--- src/rtl/mux.sv ---
// mux: WIDTH-bit 2:1 selector for the cache read path.
// `out` is purely combinational for same-cycle hit data; `out_q`/`select_q`
// are an enable-loaded registered copy for pipelined consumers.
module mux #(
  parameter int WIDTH = 32
) (
  input  logic             clk,
  input  logic             rst,
  input  logic [WIDTH-1:0] first,
  input  logic [WIDTH-1:0] second,
  input  logic             select,
  input  logic             en,
  output logic [WIDTH-1:0] out,
  output logic [WIDTH-1:0] out_q,
  output logic             select_q
);

  logic [WIDTH-1:0] out_d;
  logic             select_d;

  // Combinational select; the conditional operator gives X-merge in
  // simulation when select is unknown and a plain 2:1 mux in synthesis.
  always_comb begin
    out = select ? second : first;
  end

  // Next-state for the output register: load on en, otherwise hold.
  always_comb begin
    out_d    = out_q;
    select_d = select_q;
    if (en) begin
      out_d    = out;
      select_d = select;
    end
  end

  // Output register; synchronous reset wins over en.
  always_ff @(posedge clk) begin
    if (rst) begin
      out_q    <= '0;
      select_q <= 1'b0;
    end else begin
      out_q    <= out_d;
      select_q <= select_d;
    end
  end

endmodule

--- config.mk ---
export PLATFORM = ihp-sg13g2
export DESIGN_NAME = mux
export DESIGN_NICKNAME = d
export VERILOG_FILES = /design/src/rtl/mux.sv
export SDC_FILE = /design/constraint.sdc
export NUM_CORES = 1
export LEC_CHECK = 0
export BUFFER_PORTS_ARGS = -buffer_cell sg13g2_buf_2
export CAP_MARGIN = 20
export CORE_ASPECT_RATIO = 1.4
export CORE_MARGIN = 30
export CORE_UTILIZATION = 45
export DETAILED_ROUTE_END_ITERATION = 12
export GPL_ROUTABILITY_DRIVEN = 0
export PLACE_DENSITY = 0.83
export SYNTH_ARGS = -nofsm -noshare
export SYNTH_HDL_FRONTEND = slang
export SYNTH_SLANG_ARGS = --single-unit
--- constraint.sdc ---
create_clock -name clk -period 1.8 [get_ports clk]
set_input_delay 0.27 -clock clk [delete_from_list [all_inputs] [get_ports clk]]
set_output_delay 0.27 -clock clk [all_outputs]
set_load 0.05 [all_outputs]
# Word-level counts from Yosys, hierarchy flattened
# Index checks and enable logic that the tools add are counted.
word_totals:
  in_bits: 68
  regBits: 33
op_classes:
  mux: 1
ops:
  columns: ["op", "count"]
  rows:
  - ["$mux W32", 1]

# Longest topological paths before layout
# Gate-level depths: netlist (run 1).
depth:
  depth_word: 1
  depth_mapped: 5

# Least setup slack after synthesis (run 1)
# Ideal clock, no wire load.
synth_path:
  kind: "input port to flip-flop"
  from: "input select"
  to: "register out_q[10]"
  setup_slack_ns: 0.767
  t_arrival_ns: 0.909
  required_time_ns: 1.676
  n_path_buf: 2
  path_stages: 5
  path_cell_list: "buf_16 > buf_16 > mux2_1 > mux2_1 > nor2b_1"
synth_between:
  elab_chain_len: 1
synth_lines:
  columns: ["element", "line", "rtl"]
  rows:
  - ["from (decl)", "11", "input logic select,"]
  - ["$mux W32", "24", "out = select ? second : first;"]
  - ["via out[10]", "13", "output logic [WIDTH-1:0] out,"]
  - ["to (signal assigned)", "43", "out_q <= out_d;"]
  - ["to (decl)", "14", "output logic [WIDTH-1:0] out_q,"]
# The timed path passes the listed nets, and every way through them passes these cells.
# A chain may end at the register's enable or synchronous reset.

# Worst setup path after layout (run 1)
layout_path:
  from: "input select"
  to: "output out[19]"
layout_between:
  elab_chain_len: 1
layout_lines:
  columns: ["element", "line"]
  rows:
  - ["$mux W32", "24"]
  - ["to (decl)", "13"]
# Every way passes these cells.

==> flow_summary.toml, run 1 <==
[critical_path]
r2r_cells = 2
r2r_slack_ns = 1.26
crit_type = "input port to output port"
critPathRequiredTime_ns = 1.53
critical_path_arrival_ns = 1.08
crit_fanout = 8
r2r-end = "out_q[19]"
endpoint_kind = "output port"
startpoint_type = "input port"
reg2reg_from = "out_q[19]"

[detailed_routing]
vias = 1517
wl_metal4_um = 86
drc = 0
drt_pre_antenna_iters = 4
ant_nets = 0
wl_mm = 9.88
route.metal3.wl_mm = 3.93
first_iter_violations = 64
wl_metal2_mm = 5.87
via_per_inst = 4.63
avgRoutedWirePerCell_um = 30.1

[floorplanning]
initial_core_util = 0.472
rows = 26
taps = 0
fp.dieW_um = 133
die_height_um = 162
num_io_pins = 133
die_area_um2 = 21600
core_um2 = 7120

[clock_tree]
holdBufCountCts = 0
cts_tree = "done"
cts_resized = 0
htreeDepth = 3
cts_max_path_buffers = 2
numCtsBuffers = 9
cts-root-buf = "buf_4"
clk_latency_ns = 0.22
clk_pin_slew_ns = 0.04
post-cts-setup-buffer-count = 0
clock-sinks = 33

[timing]
period_needed_ns = 1.35
rsz0062_at_grt = "false"
hold_slack_ns = 0.193
setup_slack_ns = 0.449
drv_fanout = 0
finalCritPeriodShare = 0.750
worstMarginPinSlew_ns = 0.235
slew_violations = 0
maxSlewHeadroom = 0.906
hold_violations = 0
max_freq_mhz = 740
setup_viol = 0
setup_tns_ns = 0
fin_worst_skew_ns = 0

[final_layout]
fin_area_um2 = 4810
mostFrequentLayoutCell = "buf_2"
nets = 391
num_antenna_cells = 0
final_cell_mix = "135 x buf_2, 64 x mux2_1, 33 x dfrbpq_1, 33 x tiehi, 32 x nor2b_1"
drive_above_1_share = 0.439
final_util = 0.676
fin_cells = 328
area_growth_pct = 43.2

[worst_hold_path]
worstHoldPathType = "input port to flip-flop"
min_to = "out_q[29]"
holdPathStages = 2
min_from = "rst"

[status]
status = "finished clean"

[logic_synthesis]
ys_ff_latch = 33
synthSimpleGateAreaFrac = 0.0912
synthDistinctLibCells = 11
ys_seq_area_frac = 0.481
synth_comb_area_leader = "multiplexers"
ys_warn_count = 1
synth_top_cell_by_area = "dfrbpq_1"
synth_mux_area_frac = 0.345
synth-compound-area-share = 0.00270
synthCells = 145
synth-xor-area-share = 0
avgSynthCellArea_um2 = 23.2
syn-cell-area_um2 = 3360
synthTopCellsByArea = "dfrbpq_1 48%, mux2_1 35%, nor2b_1 8.6%"
synth_top_area_share = 0.481

[power_and_ir_drop]
comb_power_share = 0.248
cellLeakagePower_nw = 175
powerDensity_nw_per_um2 = 395
power_frac_clock = 0.195
intPower_mw = 1.44
peakVddDrop_uv = 2300
p_seq_frac = 0.557
swShare = 0.246
switchingPower_uw = 468
power_mw = 1.90

[global_routing]
antenna_found_initial = 0
track_usage = 0.0619
gr-total-overflow = 0
grt_pass1_vias = 1676
grt_max_degree = 9
grt_pass1_wl_mm = 13.6

[run]
max_cap_viol_count = 0

[placed_design]
port_buffers = 132
placed_cell_area_um2 = 4640
placed_cells = 312
dp_slack_ns = 0.441
dp.final_hpwl_mm = 8.77
==> synth_stat cells (all sizes together) <==
| cell type | number |
|---|---|
| mux2 | 64 |
| dfrbpq | 33 |
| nor2b | 32 |
| buf | 12 |
| a21oi | 1 |
| nand2 | 1 |
| nand2b | 1 |
| tiehi | 1 |
==> power by group through the flow <==
stage          clock network [mW]  logic [mW]  registers (mW)
2_1_floorplan                   0       0.260            1.15
3_3_place_gp                    0       0.469            1.07
3_5_place_dp                    0       0.474            1.07
4_1_cts                     0.378       0.476            1.06
5_1_grt                     0.404       0.499            1.06
6_report                    0.370       0.472            1.06
==> per-layer routing <==
metal | up-vias | share of wire | GRT usage
Metal3 | 12 | 0.40 | 0.0870
Metal5 | - | 0 | 0
Metal4 | 0 | 0.0087 | 0
Metal1 | 854 | - | -
Metal2 | 651 | 0.59 | 0.171
==> flip-flops by register name (all words and copies together) (netlist names) <==
name      count
select_q      1
out_q        32
==> worst max-delay path by stage <==
stage	from	endpoint	depth (start not counted)
floorplan	select	out_q[10]	5
global placement	select	out[14]	5
detailed placement	select	out[19]	5
CTS	select	out[19]	5
global route	select	out[14]	5
finish	select	out[19]	5
==> layout make-up <==
class	count	area [um^2]
Clock buffer	9	131
Fill cell	371	2310
Tie cell	33	240
Timing Repair Buffer	147	1310
Sequential cell	33	1620
Clock inverter	7	38.1
Multi-Input combinational cell	99	1480
==> critical path, stage by stage <==
cell	delay, ns
buf_2	0.11
buf_2	0.17
buf_2	0.18
mux2_1	0.20
buf_2	0.15
==> cell families after synthesis <==
group	after synthesis
AOI/OAI and AO/OA	1
other	1
and+or+nand+nor	34
muxes	64
DFF	33
buffers and inverters	12
Note: power is estimated with default switching activity, not from simulation.
==> inputs of run 2 (changes only) <==
--- a/config.mk
+++ b/config.mk
@@ -9,10 +9,10 @@
 export CAP_MARGIN = 20
 export CORE_ASPECT_RATIO = 1.4
 export CORE_MARGIN = 30
-export CORE_UTILIZATION = 45
+export CORE_UTILIZATION = 40
 export DETAILED_ROUTE_END_ITERATION = 12
 export GPL_ROUTABILITY_DRIVEN = 0
-export PLACE_DENSITY = 0.83
+export PLACE_DENSITY = 0.78
 export SYNTH_ARGS = -nofsm -noshare
 export SYNTH_HDL_FRONTEND = slang
 export SYNTH_SLANG_ARGS = --single-unit
==> constraint.sdc (replaced) <==
create_clock -name clk -period 1.2 [get_ports clk]
set_input_delay 0.18 -clock clk [delete_from_list [all_inputs] [get_ports clk]]
set_output_delay 0.18 -clock clk [all_outputs]
set_load 0.05 [all_outputs]
==> run 2 against run 1 <==
Die area rose by 7.3%. Clock power up 52%. Critical endpoint is now out[17]. Largest cell class unchanged. Sequential power increased by 50%. Highest routed layer unchanged. Combinational power up 51%. Critical path type unchanged. Global-route usage shrank 0.43 points.
==> flow_summary.toml, run 2 (same netlist as run 1, synthesis figures left out) <==
[floorplanning]
core_um2 = 8130
die_height_um = 168
taps = 0
die_area_um2 = 23200
rows = 28
num_io_pins = 133
fp.dieW_um = 137
initial_core_util = 0.414

[status]
status = "finished clean"

[worst_hold_path]
min_to = "out_q[28]"
holdPathStages = 2
min_from = "rst"
worstHoldPathType = "input port to flip-flop"

[placed_design]
dp.final_hpwl_mm = 8.73
port_buffers = 132

[clock_tree]
clk_latency_ns = 0.22
holdBufCountCts = 0
htreeDepth = 3
cts_max_path_buffers = 2
cts-root-buf = "buf_4"
post-cts-setup-buffer-count = 0
clock-sinks = 33
cts_tree = "done"
clk_pin_slew_ns = 0.04
cts_resized = 0
numCtsBuffers = 9

[detailed_routing]
drc = 0
vias = 1522
via_per_inst = 4.61
ant_nets = 0
avgRoutedWirePerCell_um = 30.1
first_iter_violations = 58
wl_mm = 9.92
drt_pre_antenna_iters = 4

[critical_path]
r2r_slack_ns = 0.67
startpoint_type = "input port"
crit_type = "input port to output port"
crit_fanout = 8
reg2reg_from = "out_q[23]"
critPathRequiredTime_ns = 1.02
endpoint_kind = "output port"
r2r-end = "out_q[23]"
r2r_cells = 2
critical_path_arrival_ns = 0.84

[timing]
period_needed_ns = 1.02
fin_worst_skew_ns = 0
setup_viol = 0
max_freq_mhz = 981
finalCritPeriodShare = 0.850
maxSlewHeadroom = 0.912
worstMarginPinSlew_ns = 0.222
hold_slack_ns = 0.131
slew_violations = 0
hold_violations = 0
drv_fanout = 0
rsz0062_at_grt = "false"
setup_tns_ns = 0

[global_routing]
grt_pass1_wl_mm = 13.7
grt_pass1_vias = 1628
gr-total-overflow = 0
track_usage = 0.0577
grt_max_degree = 9
antenna_found_initial = 0

[final_layout]
nFillCells = 449
seqCellArea_um2 = 1620
largest_register_ffs = 32
regMostFlops = "out_q"
multi_input_area_um2 = 1480
reg_top3 = "out_q: 32 flops, select_q: 1 flops"
mostFrequentLayoutCell = "buf_2"
drive_above_1_share = 0.442
area_growth_pct = 44.6
num_antenna_cells = 0
nets = 393
final_cell_mix = "135 x buf_2, 64 x mux2_1, 33 x dfrbpq_1, 33 x tiehi, 32 x nor2b_1"

[power_and_ir_drop]
powerDensity_nw_per_um2 = 590
power_mw = 2.87
cellLeakagePower_nw = 234
peakVddDrop_uv = 4010

[run]
max_cap_viol_count = 0
run 2: cell count changes in the layout (fill, tap and decap cells not counted):
cell   before  now
buf_8       0    2
run 2: area by class of cell:
cell class,instances,share of cell area
clock buffer,9,0.0269
clock inverter,7,0.00784
multi-input combinational,99,0.304
sequential,33,0.333
tie,33,0.0493
timing repair buffer,149,0.280
run 2: power by group:
group          internal (mW)  switching (mW)  total (mW)
Sequential              1.57          0.0206        1.59
Clock                  0.292           0.272       0.564
Combinational          0.299           0.416       0.715
Total                   2.16           0.709        2.87
run 2: through the flow:
step	utilization	worst slack [ns]	instances	area (um^2)
after floorplan	-	0.257	177	3590
after global placement	0.577	0.183	314	4690
after detailed placement	0.577	0.168	314	4690
after CTS	0.598	0.167	330	4860
after global routing	0.598	0.135	330	4860
final	0.598	0.180	330	4860
run 2: metal layers:
metal / vias to the layer above / GRT usage / wire (um)
Metal4: 0 / 0 / 13
Metal3: 4 / 0.0768 / 3650
Metal5: - / 0 / 0
Metal1: 856 / - / -
Metal2: 662 / 0.165 / 6250
run 2: worst max-delay path by stage:
stage / from / endpoint / slack, ns / depth (start not counted)
2_1_floorplan: select / out_q[10] / 0.26 / 5
3_3_place_gp: select / out[20] / 0.18 / 5
3_5_place_dp: select / out[17] / 0.17 / 5
4_1_cts: select / out[17] / 0.17 / 5
5_1_grt: select / out[20] / 0.13 / 5
6_report: select / out[17] / 0.18 / 5
run 2: critical path, cell delays in order:
cell,delay (ns)
buf_2,0.12
buf_8,0.12
buf_8,0.09
mux2_1,0.18
buf_2,0.15
==> inputs of run 3 (changes only) <==
--- a/config.mk
+++ b/config.mk
@@ -9,10 +9,10 @@
 export CAP_MARGIN = 20
 export CORE_ASPECT_RATIO = 1.4
 export CORE_MARGIN = 30
-export CORE_UTILIZATION = 40
+export CORE_UTILIZATION = 45
 export DETAILED_ROUTE_END_ITERATION = 12
 export GPL_ROUTABILITY_DRIVEN = 0
-export PLACE_DENSITY = 0.78
+export PLACE_DENSITY = 0.83
 export SYNTH_ARGS = -nofsm -noshare
 export SYNTH_HDL_FRONTEND = slang
 export SYNTH_SLANG_ARGS = --single-unit
==> constraint.sdc (replaced) <==
create_clock -name clk -period 1 [get_ports clk]
set_input_delay 0.15 -clock clk [delete_from_list [all_inputs] [get_ports clk]]
set_output_delay 0.15 -clock clk [all_outputs]
set_load 0.05 [all_outputs]
==> run 3 against run 2 <==
Cell count decreased by 1.2%. Sequential power is 20% higher. Worst setup slack got worse by 0.14 ns. Die area down 6.8%. Combinational power increased by 21%. Non-clock buffer count fell by 4.
==> flow_summary.toml, run 3 (same netlist as run 1, synthesis figures left out) <==
[detailed_routing]
drt_pre_antenna_iters = 4
wl_metal4_um = 248
ant_nets = 0
via_per_inst = 4.70
first_iter_violations = 71
drc = 0
avgRoutedWirePerCell_um = 31.8
wl_mm = 10.4
wl_metal2_mm = 6.13
route.metal3.wl_mm = 3.98
vias = 1532

[power_and_ir_drop]
peakVddDrop_uv = 8940
power_mw = 3.46
powerDensity_nw_per_um2 = 713
intPower_mw = 2.59
switchingPower_uw = 865
swShare = 0.250
power_frac_clock = 0.198
comb_power_share = 0.249
cellLeakagePower_nw = 175
p_seq_frac = 0.552

[status]
status = "finished clean"

[final_layout]
reg_top3 = "out_q: 32 flops, select_q: 1 flops"
seqCellArea_um2 = 1620
final_cell_mix = "136 x buf_2, 64 x mux2_1, 33 x dfrbpq_1, 33 x tiehi, 32 x nor2b_1"
regMostFlops = "out_q"
mostFrequentLayoutCell = "buf_2"
num_antenna_cells = 0
nets = 389
multi_input_area_um2 = 1480
drive_above_1_share = 0.454
largest_register_ffs = 32
area_growth_pct = 44.3
final_util = 0.681
nFillCells = 355

[timing]
slew_violations = 0
rsz0062_at_grt = "false"
drv_fanout = 0
hold_violations = 0
period_needed_ns = 0.962
setup_viol = 0
worstMarginPinSlew_ns = 0.156
finalCritPeriodShare = 0.962
maxSlewHeadroom = 0.938
hold_slack_ns = 0.0961
fin_worst_skew_ns = 0
setup_tns_ns = 0
max_freq_mhz = 1040

[critical_path]
r2r_cells = 2
startpoint_type = "input port"
crit_slowest_cell = "mux2_1"
r2r-end = "out_q[27]"
critPathRequiredTime_ns = 0.85
max_stage_delay_ns = 0.20
endpoint_kind = "output port"
r2r_slack_ns = 0.47
critical_path_arrival_ns = 0.81
crit_fanout = 8
reg2reg_from = "out_q[27]"
cp_cell_sequence = "buf_2 -> buf_1 -> mux2_1 -> buf_2"
crit_type = "input port to output port"
cpMostUsedCell = "buf_2"

[floorplanning]
fp.dieW_um = 133
num_io_pins = 133
die_area_um2 = 21600
core_um2 = 7120
die_height_um = 162
initial_core_util = 0.472
rows = 26
taps = 0

[global_routing]
antenna_found_initial = 0
gr-total-overflow = 0
grt_pass1_vias = 1658
track_usage = 0.0654
grt_pass1_wl_mm = 14.1
grt_max_degree = 9

[worst_hold_path]
worstHoldPathType = "input port to flip-flop"
holdPathStages = 2
min_to = "out_q[9]"
min_from = "rst"

[clock_tree]
htreeDepth = 3
clock-sinks = 33
clk_latency_ns = 0.22
cts_tree = "done"
post-cts-setup-buffer-count = 0
cts_max_path_buffers = 2
cts_resized = 0
clk_pin_slew_ns = 0.04
holdBufCountCts = 0
numCtsBuffers = 9
cts-root-buf = "buf_4"

[placed_design]
dp.final_hpwl_mm = 9.18
port_buffers = 132

[run]
max_cap_viol_count = 0
run 3: changes by cell type in the layout (fill, tap and decap cells not counted):
cell	change
buf_2	+1
buf_8	+1
buf_1	-6
run 3: worst max-delay path, delay by kind of cell:
kind / cells / cell delay [ns]
buf+inv: 3 / 0.45
mux: 1 / 0.20
run 3: how the worst max path moves through the flow:
stage | from | endpoint | slack (ns) | cells after the start
2_1_floorplan | select | out_q[10] | 0.09 | 5
3_5_place_dp | select | out_q[25] | 0.03 | 5
6_report | select | out[25] | 0.04 | 4
4_1_cts | select | out[25] | 0.04 | 4
5_1_grt | select | out[25] | 0.01 | 4
3_3_place_gp | select | out_q[20] | 0.07 | 5
run 3: cell type report:
cell class / instances / area share
clock buffer: 9 / 0.0269
clock inverter: 7 / 0.00786
multi-input combinational: 99 / 0.305
sequential: 33 / 0.333
tie: 33 / 0.0494
timing repair buffer: 145 / 0.278
run 3: power by group through the flow:
stage | Sequential [mW] | Combinational [mW] | Clock, mW
2_1_floorplan | 2.06 | 0.468 | 0
6_report | 1.91 | 0.862 | 0.685
3_5_place_dp | 1.93 | 0.866 | 0
4_1_cts | 1.91 | 0.869 | 0.701
5_1_grt | 1.91 | 0.909 | 0.749
3_3_place_gp | 1.93 | 0.853 | 0
run 3: routing by layer:
layer | track usage | vias to the layer above | share of wire
Metal3 | 0.0865 | 24 | 0.38
Metal2 | 0.187 | 661 | 0.59
Metal5 | 0 | - | 0
Metal1 | - | 847 | -
Metal4 | 0 | 0 | 0.024
run 3: through the flow:
stage	cells	setup WS (ns)	instance area, um^2
finish	326	0.0380	4850
global route	326	0.0148	4850
CTS	326	0.0401	4850
detailed placement	310	0.0302	4680
global placement	310	0.0731	4680
floorplan	177	0.0870	3590
